File: src/rtl/clkcfg_sequencer.sv
// Sequences Propeller clock-mode changes into the clock generator: enables apply at once,
// CLKSEL follows after a settle interval, and cfg[7] becomes a stretched reset request.
module clkcfg_sequencer #(
  parameter int unsigned SETTLE_CYCLES = 16000,
  parameter int unsigned RESET_CYCLES  = 16
) (
  input  logic       clock_160,
  input  logic       nres,
  input  logic [7:0] cfg_in,
  output logic [6:0] cfg_out,
  output logic       reset_req,
  output logic       busy
);

  localparam int unsigned MAX_CYCLES = (SETTLE_CYCLES > RESET_CYCLES) ? SETTLE_CYCLES : RESET_CYCLES;
  localparam int unsigned CNT_W      = $clog2(MAX_CYCLES + 1);
  localparam int unsigned CFG_W      = 8;
  localparam int unsigned OUT_W      = 7;

  typedef enum logic [1:0] {
    ST_IDLE       = 2'd0,
    ST_SETTLE     = 2'd1,
    ST_RESET_HOLD = 2'd2
  } state_e;

  logic [CFG_W-1:0] s1_q, s2_q, s3_q, cfg_req_q;
  state_e           state_q, state_d;
  logic [CNT_W-1:0] cnt_q, cnt_d;
  logic [OUT_W-1:0] cfg_out_q, cfg_out_d;
  logic             reset_req_q, reset_req_d;
  logic             busy_q, busy_d;
  logic [1:0]       new_en;

  // Two-flop synchronizer plus a compare stage so only a value seen twice is accepted.
  always_ff @(posedge clock_160 or negedge nres) begin
    if (!nres) begin
      s1_q      <= '0;
      s2_q      <= '0;
      s3_q      <= '0;
      cfg_req_q <= '0;
    end else begin
      s1_q <= cfg_in;
      s2_q <= s1_q;
      s3_q <= s2_q;
      if (s2_q == s3_q) begin
        cfg_req_q <= s2_q;
      end
    end
  end

  always_ff @(posedge clock_160 or negedge nres) begin
    if (!nres) begin
      state_q     <= ST_IDLE;
      cnt_q       <= '0;
      cfg_out_q   <= '0;
      reset_req_q <= 1'b0;
      busy_q      <= 1'b0;
    end else begin
      state_q     <= state_d;
      cnt_q       <= cnt_d;
      cfg_out_q   <= cfg_out_d;
      reset_req_q <= reset_req_d;
      busy_q      <= busy_d;
    end
  end

  always_comb begin
    state_d     = state_q;
    cnt_d       = cnt_q;
    cfg_out_d   = cfg_out_q;
    reset_req_d = reset_req_q;
    new_en      = cfg_req_q[6:5] & ~cfg_out_q[6:5];

    unique case (state_q)
      ST_IDLE: begin
        if (cfg_req_q[7]) begin
          cfg_out_d   = '0;
          reset_req_d = 1'b1;
          cnt_d       = CNT_W'(RESET_CYCLES - 1);
          state_d     = ST_RESET_HOLD;
        end else if (new_en != 2'b00) begin
          // A newly enabled source: apply enables/OSCM now, keep the old CLKSEL.
          cfg_out_d[6:3] = cfg_req_q[6:3];
          cnt_d          = CNT_W'(SETTLE_CYCLES - 1);
          state_d        = ST_SETTLE;
        end else if (cfg_req_q[6:0] != cfg_out_q) begin
          cfg_out_d = cfg_req_q[6:0];
        end
      end

      ST_SETTLE: begin
        if (cfg_req_q[7]) begin
          cfg_out_d   = '0;
          reset_req_d = 1'b1;
          cnt_d       = CNT_W'(RESET_CYCLES - 1);
          state_d     = ST_RESET_HOLD;
        end else if (cnt_q != '0) begin
          cnt_d = cnt_q - CNT_W'(1);
        end else begin
          // Only commit CLKSEL if the enables it was settled against are still requested.
          if (cfg_req_q[6:3] == cfg_out_q[6:3]) begin
            cfg_out_d[2:0] = cfg_req_q[2:0];
          end
          state_d = ST_IDLE;
        end
      end

      ST_RESET_HOLD: begin
        cfg_out_d   = '0;
        reset_req_d = 1'b1;
        if (cnt_q != '0) begin
          cnt_d = cnt_q - CNT_W'(1);
        end else if (!cfg_req_q[7]) begin
          reset_req_d = 1'b0;
          state_d     = ST_IDLE;
        end
      end

      default: begin
        state_d = ST_IDLE;
      end
    endcase

    busy_d = (state_d != ST_IDLE);
  end

  assign cfg_out   = cfg_out_q;
  assign reset_req = reset_req_q;
  assign busy      = busy_q;

endmodule

File: config.mk
export PLATFORM = ihp-sg13g2
export DESIGN_NAME = clkcfg_sequencer
export DESIGN_NICKNAME = d
export VERILOG_FILES = /design/src/rtl/clkcfg_sequencer.sv
export SDC_FILE = /design/constraint.sdc
export NUM_CORES = 1
export LEC_CHECK = 0
export ABC_AREA = 1
export BUFFER_PORTS_ARGS = -buffer_cell sg13g2_buf_4
export CAP_MARGIN = 20
export CELL_PAD_IN_SITES_DETAIL_PLACEMENT = 0
export CELL_PAD_IN_SITES_GLOBAL_PLACEMENT = 1
export CORE_UTILIZATION = 38
export CTS_CLUSTER_SIZE = 4
export DETAILED_ROUTE_END_ITERATION = 12
export PLACE_DENSITY = 0.67
export SLEW_MARGIN = 30
export SYNTH_ARGS = -nofsm -noshare
export SYNTH_HDL_FRONTEND = slang
export SYNTH_SLANG_ARGS = --single-unit
File: constraint.sdc
create_clock -name clock_160 -period 3.4 [get_ports clock_160]
set_input_delay 0.85 -clock clock_160 [delete_from_list [all_inputs] [get_ports clock_160]]
set_output_delay 0.85 -clock clock_160 [all_outputs]
set_load 0.02 [all_outputs]
==> results of run 1 <==
[Yosys cell counts (all sizes together)]
cell type and n:
dfrbpq 57, and2 1, nor2 23, nand3 2, xor2 7, mux2 5, buf 3, nor2b 4
nand4 9, nand2b 4, xnor2 12, nor3 3, nand2 40, o21ai 16, a22oi 6, nor4 2
inv 26, a21oi 11
[sequential cells by signal (all words and copies together), names as in the netlist]
name,flops
s1_q,8
s3_q,8
cnt_q,14
cfg_out,7
reset_req,1
busy,1
cfg_req_q,8
state_q,2
s2_q,8
[stage by stage]
step           cells  util [%]
5_1_grt          281      46.9
2_1_floorplan    231         -
3_5_place_dp     257      43.0
6_report         281      46.9
4_1_cts          281      46.9
3_3_place_gp     257      43.0
[logic make-up (layout without fill, tap and decap cells)]
| group | count (synthesis) | after routing | synth area share [%] |
|---|---|---|---|
| xor gates and xnor gates | 19 | 19 | 6.31 |
| DFF | 57 | 57 | 63.9 |
| buffers and inverters | 29 | 79 | 4.07 |
| AOI/OAI and AO/OA | 33 | 33 | 7.10 |
| muxes | 5 | 5 | 2.08 |
| and+or+nand+nor | 88 | 88 | 16.5 |
[layout by cell type, fill, tap and decap left out, drive strengths merged]
master,count
nand4,9
nor2,23
and2,1
nor3,3
a22oi,6
nor2b,4
o21ai,16
dfrbpq,57
nor4,2
inv,33
mux2,5
xor2,7
nand2b,4
a21oi,11
nand2,40
xnor2,12
buf,46
nand3,2
[final cells by class]
| class | count | share of cell area (%) |
|---|---|---|
| sequential | 57 | 54.7 |
| multi-input combinational | 145 | 27.4 |
| clock buffer | 17 | 7.68 |
| clock inverter | 7 | 0.747 |
| timing repair buffer | 29 | 6.68 |
| inverter | 26 | 2.77 |
[routing by layer]
metal,vias to the layer above,share of wire [%]
Metal4,0,0.23
Metal3,4,43
Metal5,-,0
Metal1,897,-
Metal2,681,57
[worst min path at each step]
stage | from | to
after floorplan | s1_q[0]$_DFF_PN0_ | s2_q[0]$_DFF_PN0_
after global placement | s1_q[0]$_DFF_PN0_ | s2_q[0]$_DFF_PN0_
after detailed placement | s1_q[1]$_DFF_PN0_ | s2_q[1]$_DFF_PN0_
after CTS | s1_q[7]$_DFF_PN0_ | s2_q[7]$_DFF_PN0_
after global routing | s1_q[7]$_DFF_PN0_ | s2_q[7]$_DFF_PN0_
final | s1_q[7]$_DFF_PN0_ | s2_q[7]$_DFF_PN0_
[power by group]
group	internal, mW	switching, mW
Clock	0.360	0.195
Sequential	1.08	0.0692
Combinational	0.159	0.256
[worst max-delay path, cell delays in order (launching register included)]
cell,delay (ps)
sg13g2_dfrbpq_1,200
sg13g2_nor2_2,110
sg13g2_nand4_1,240
sg13g2_nor4_2,290
sg13g2_nand4_1,460
sg13g2_and2_1,170
sg13g2_buf_1,150
sg13g2_nand2_1,70
sg13g2_a21oi_1,70
==> results list, run 1 <==
* Total wire length after detailed routing: 6100 microns
- The cell sitting at the root of the clock tree is a sg13g2_buf_4.
- Cell area after synthesis: 4370 sq um
- Part of the Yosys area used for sequential elements: 63.9%
- The tightest hold path in the finished design has a slack of 192 ps.
- Power per unit of standard cell area: 416 nW/um^2
- Number of max-fanout violations in the final report: 1
- Layout cell share with drive strength beyond 1: 13.5%
- Yosys attributes the largest share of cell area to sg13g2_dfrbpq_1 (64%), sg13g2_nand2_1 (6.5%), sg13g2_xnor2_1 (4.0%).
* Metal3 Usage GRT: 7.62%
- In the final layout, the multi-input gates occupy 1400 sq um.
- The hold violation count in the final report was 0.
- The first global-routing pass estimated 10300 microns of wire.
- Setup slack closes at 1510 ps.
- Last weighted congestion value of the routability-driven placer: 0.455
* Arrival @ worst endpoint: 2080 ps
* Fmax achieved: 529 MHz
* Hold buffers post-CTS: 0
- At the pin with the least slew margin, the transition time is 435 ps.
- The final layout contains 286 nets.
- Total Power Consumption: 2.12 mW
- Number of standard-cell rows in the floorplan: 27
* Total track usage: 4.78%
* Type of origin of the critical path: flop
* CTS Sinks: 57
- Full die area: 20200 sq um
- Initial Utilization: 40.2%
- Total number of tap cells: 0
* Number of antenna violations at the first check in global routing: 0
- Counting along the longest clock path gives a buffer depth of 2.
- Vias/cell: 5.63
* Total cell area at the placement stage: 4670 sq um
* Static leakage: 387 nW
* Final routed DRC violation total: 0
- After routing the design area is 5100 sq um.
* Setup repair after global routing missed its margin: false
- Area taken by flip-flops and latches: 2790 sq um
- Across the run, the number of max-cap violations was 0.
* Number of nets with antenna violations after routing: 0
- The routed layout has 1582 vias.
- For the worst flop-to-flop path, the logic depth is 8.
- A synthesized cell averages 18.9 sq um.
- Drt pass-1 iters: 3
- CTS Buf Count: 17
- Worst Setup End Kind: flop
* Total length of routed Metal3 wires: 2630 microns
* Largest net degree at the start of global routing: 17
- The worst hold path was traced through 0 stages.
- The max-slew violation count is 0.
- In this run, the number of DRC markers left after iteration 0 of detailed routing was 57.
* Clock network latency to the later pin of the worst-skew pair: 330 ps
- Along the worst path, the maximum fanout reaches 8.
- Synthesis produced a netlist whose cell count is 231.
* Final setup viols: 0
- Internal reg-to-reg setup slack: 1510 ps
* Vias in the first global route: 1692
* Total of fill cells in the finished design: 652
- Layout Skew: 8.12 ps
* Failing checks: fanout limit
- Global routing consumed, on the Metal4 layer, 0% of the routing resources.
- Core area: 10900 sq um
- Detailed-placement wirelength estimate: 4430 microns
- Synthesis instantiated 22 different standard cells from the library.
- Max rail drop VDD: 0.00388 V
- Metal2 WL: 3460 microns
- Setup TNS after final layout: 0 ps
- The routed design uses 14 microns of Metal4 wire.
- Quantity of gates resized following cts: 0
* Vertical die dimension: 142 microns
- When the netlist entered floorplanning its net count stood at 241.
* H-tree level count: 4
- I/O Pins: 19
- Area growth syn-to-layout: 16.8%
- In this run the tool buffered the top-level ports with 18 buffer cells.
- Kind of critical path: flop to flop
- Reg2Reg Launch Point: cnt_q[0]$_DFFE_PN0P_
- The repair_antennas step left the layout with diodes totalling 0.
- Yosys Warn Count: 1
* Worst rel slew slack: 82.6%
- The critical path starts at cnt_q[0]$_DFFE_PN0P_.
* Status: finished, violations left
- The endpoint identified for the worst register-to-register timing path is cnt_q[9]$_DFFE_PN0P_.
- For the finished layout, the period the worst path requires is 1890 ps.
- Cell accounting for the most synthesized area: sg13g2_dfrbpq_1
- Buffers added to address setup during post-CTS repair amount to 0.
- The tightest min-delay check is of the flop to flop type.
- After global routing the overflow that remains totals 0.
- Clock-pin slew reported for the worst setup and hold paths after clock tree synthesis: 30 ps
* Setup WS pre-CTS: 1540 ps
- Metal2 Resource Use GR: 12.0%
- TritonCTS built the clock tree.
- The synthesized design contains 57 register bits.
- Routed length per instance: 21.7 microns
* Most Used Layer, Global Route: Metal2
- In this run the biggest area consumer among cell types represents 63.9% of the synthesized area.
- Share of the clock period used by the worst path: 55.6%
- Chip Width: 142 microns
* Worst setup path endpoint: cnt_q[9]$_DFFE_PN0P_
- Data on the critical path is required at its endpoint by 3590 ps.
Power figures use the tool's default switching activity.
==> inputs of run 2 (changes only) <==
==> constraint.sdc (replaced) <==
create_clock -name clock_160 -period 1.8 [get_ports clock_160]
set_input_delay 0.45 -clock clock_160 [delete_from_list [all_inputs] [get_ports clock_160]]
set_output_delay 0.45 -clock clock_160 [all_outputs]
set_load 0.02 [all_outputs]
==> run 2 against run 1 <==
The run still ends with fanout limit unresolved. Non-clock buffer count grew 3. First-iteration DRC count grew 8.8%. Worst hold slack lost 1.0 ps. Worst setup slack lost 1100 ps. Total power grew 89%. Maximum frequency grew 34%. Global-route usage shrank 0.060 points. Core utilization grew 0.23 points. Sequential cell count is the same. Via count grew 2.3%. Combinational power grew 89%. Critical path type unchanged. Largest power group unchanged.
==> results list, run 2 (same netlist as run 1, synthesis figures left out) <==
- Status: finished, violations left
- Failing checks: fanout limit
- Static leakage: 389 nW (+0.53%)
- The count of pins on the block boundary came to 19 (unchanged).
- Number of flip-flops in the largest register: 14 (unchanged)
- The hold violation count in the final report is 0 (unchanged).
- Worst Setup End Kind: flop
- The final-report setup violation count came to 0 (unchanged).
- Quantity of gates resized following cts: 0 (unchanged)
- Power per unit of standard cell area: 781 nW/um^2 (+88%)
- Setup repair after global routing missed its margin: false
* Reg2Reg Launch Point: cnt_q[0]$_DFFE_PN0P_
- The estimated wirelength of the detail-placed design came to 4430 microns (about the same).
- The count of cells along the worst register-to-register path came to 8 (unchanged).
- Vertical die dimension: 142 microns (unchanged)
- Remaining Overflow, GRT: 0 (unchanged)
- The delay of the slowest cell on the worst path was 240 ps (-220 ps).
* Max-capacitance violation count: 0 (unchanged)
- In the layout the commonest cells are sg13g2_dfrbpq_1 (57), sg13g2_nand2_1 (39), sg13g2_inv_1 (33).
* Fmax achieved: 711 MHz (+34%)
* Max rail drop VDD: 0.00587 V (+51%)
- The maximum fanout along the worst path is 8 (unchanged).
- Vias in the first global route: 1741 (+2.9%)
- Post-CTS Setup Repair Bufs: 0 (unchanged)
* Root cell of the clock tree: sg13g2_buf_4
* Clock-pin slew reported for the worst setup and hold paths after clock tree synthesis: 30 ps (about the same)
* Final std cell area, no fill: 5130 sq um (+0.50%)
- The initial core utilization is 40.2% (unchanged).
* Hold buffers post-CTS: 0 (unchanged)
- The worst hold path begins at s1_q[4]$_DFF_PN0_.
- The post-route setup TNS is 0 ps (unchanged).
- Worst Tran Pin Value: 381 ps (-54.6 ps)
- Layout cell share with drive strength beyond 1: 14.1% (+0.56 points)
- The count of buffers inserted at the top-level ports came to 18 (unchanged).
- The worst setup path is of the flop to flop kind.
* Full die area: 20200 sq um (unchanged)
* Cell type group with the largest total delay on the critical path: simple AND/OR/NAND/NOR gates
- The worst max-slew margin expressed relative to the limit was 84.8% (+2.2 points).
- Ordered cell list for the critical path: nor2_2 > nand4_1 > nor4_2 > nand4_1 > and2_1 > buf_1 > nand2_1 > a21oi_1
- Number of max-fanout violations in the final report: 1 (unchanged)
- Drt pass-1 iters: 4 (+1)
- The post-detailed-placement cell area was 4700 sq um (+0.54%).
- The final critical-path required period came to 1410 ps (-482 ps).
- Total Power Consumption: 4.00 mW (+89%)
* Internal reg-to-reg setup slack: 390 ps (-1120 ps)
- Routed length per instance: 21.3 microns (-1.9%)
* Final routed DRC violation total: 0 (unchanged)
- The buffer levels on the longest clock path is 2 (unchanged).
- Buffers and inverters on the worst path: 1 (unchanged)
- The number of cells on the worst hold path was 0 (unchanged).
- The final net count was 289 (+1.0%).
* CTS tree: built
- Post-route worst hold slack: 191 ps (-1.03 ps)
* Total count of max-transition violations in the final report: 0 (unchanged)
* Largest reg by FF count: cnt_q
- Library cell contributing the largest single delay on the critical path: sg13g2_nand4_1
- The clock network latency to the later pin of the worst-skew pair was 330 ps (about the same).
- The core area came to 10900 sq um (unchanged).
* Share of the clock period used by the worst path: 78.2% (+23 points)
- Min-delay worst type: flop to flop
- The total number of placement rows came to 27 (unchanged).
- The first-pass GRT wire length is 10200 microns (-0.49%).
- The library cell used most frequently in the layout, excluding fill and tap cells, is sg13g2_dfrbpq_1.
- Vias/cell: 5.70 (+1.2%)
- The number of design-rule violations left by the first detailed-router iteration came to 62 (+8.8%).
- The worst-case clock skew is 3.82 ps (-4.31 ps).
- Total number of tap cells: 0 (unchanged)
- The area taken by flip-flops and latches was 2790 sq um (unchanged).
- The routability congestion estimate is 0.456 (+0.15%).
* Chip Width: 142 microns (unchanged)
* Data required time at the worst endpoint: 1990 ps (-1600 ps)
- Combined area of the multi-input logic cells: 1400 sq um (unchanged)
- The total vias in the final route came to 1618 (+2.3%).
- STA classifies the critical path startpoint as a flop.
- CTS Sinks: 57 (unchanged)
* Number of antenna violations at the first check in global routing: 0 (unchanged)
- Total track usage: 4.72% (-0.060 points)
* Largest net degree at the start of global routing: 17 (unchanged)
- Endpoint of the worst hold-timing path: s2_q[4]$_DFF_PN0_
* Arrival @ worst endpoint: 1600 ps (-480 ps)
- CTS Buf Count: 17 (unchanged)
- The area growth from synthesis to layout is 17.4%.
- The count of inserted antenna diode cells was 0 (unchanged).
- The cell that appears most often on the critical path is sg13g2_nand4_1.
- Total wire length after detailed routing: 6040 microns (-0.89%)
- H-tree level count: 4 (unchanged)
- Total of fill cells in the finished design: 632 (-3.1%)
- In this run the critical register-to-register path is captured at cnt_q[12]$_DFFE_PN0P_.
- The final antenna-violating net count was 0 (unchanged).
==> run 2: cell types whose count changed in the layout (fill, tap and decap cells not counted) <==
cell	before	now
sg13g2_buf_1	11	12
sg13g2_buf_2	0	2
==> run 2: metal layers <==
layer	vias to the layer above	routed length, microns	track usage [%]
Metal1	902	-	-
Metal2	706	3230	11.3
Metal3	10	2760	7.91
Metal4	0	50	0
Metal5	-	0	0
==> run 2: stage by stage <==
step                      instances  setup slack (ps)  utilization (%)
after floorplan                 231               487                -
after global placement          260               430             43.2
after detailed placement        260               366             43.2
after CTS                       284               365             47.2
after global routing            284               197             47.2
final                           284               393             47.2
==> run 2: worst max path at each step <==
| stage | startpoint | end | slack [ps] | depth (start not counted) |
|---|---|---|---|---|
| after global placement | cnt_q[0]$_DFFE_PN0P_ | cnt_q[11]$_DFFE_PN0P_ | 430 | 8 |
| after detailed placement | cnt_q[0]$_DFFE_PN0P_ | cnt_q[12]$_DFFE_PN0P_ | 370 | 8 |
| after global routing | cnt_q[0]$_DFFE_PN0P_ | cnt_q[12]$_DFFE_PN0P_ | 200 | 8 |
| after CTS | cnt_q[0]$_DFFE_PN0P_ | cnt_q[11]$_DFFE_PN0P_ | 360 | 8 |
| after floorplan | cnt_q[0]$_DFFE_PN0P_ | cnt_q[9]$_DFFE_PN0P_ | 490 | 9 |
| final | cnt_q[0]$_DFFE_PN0P_ | cnt_q[12]$_DFFE_PN0P_ | 390 | 8 |
==> run 2: final cells by class <==
cell class                      count  share of cell area [%]
Clock buffer                       17                    7.64
Clock inverter                      7                   0.743
Inverter                           26                    2.76
Multi-Input combinational cell    145                    27.3
Sequential cell                    57                    54.4
Timing Repair Buffer               32                    7.15
==> run 2: where the power goes <==
part | total, mW | internal (mW) | switching, mW
registers | 2.18 | 2.04 | 0.132
logic | 0.783 | 0.301 | 0.482
clock network | 1.04 | 0.679 | 0.364
total | 4.00 | 3.03 | 0.978
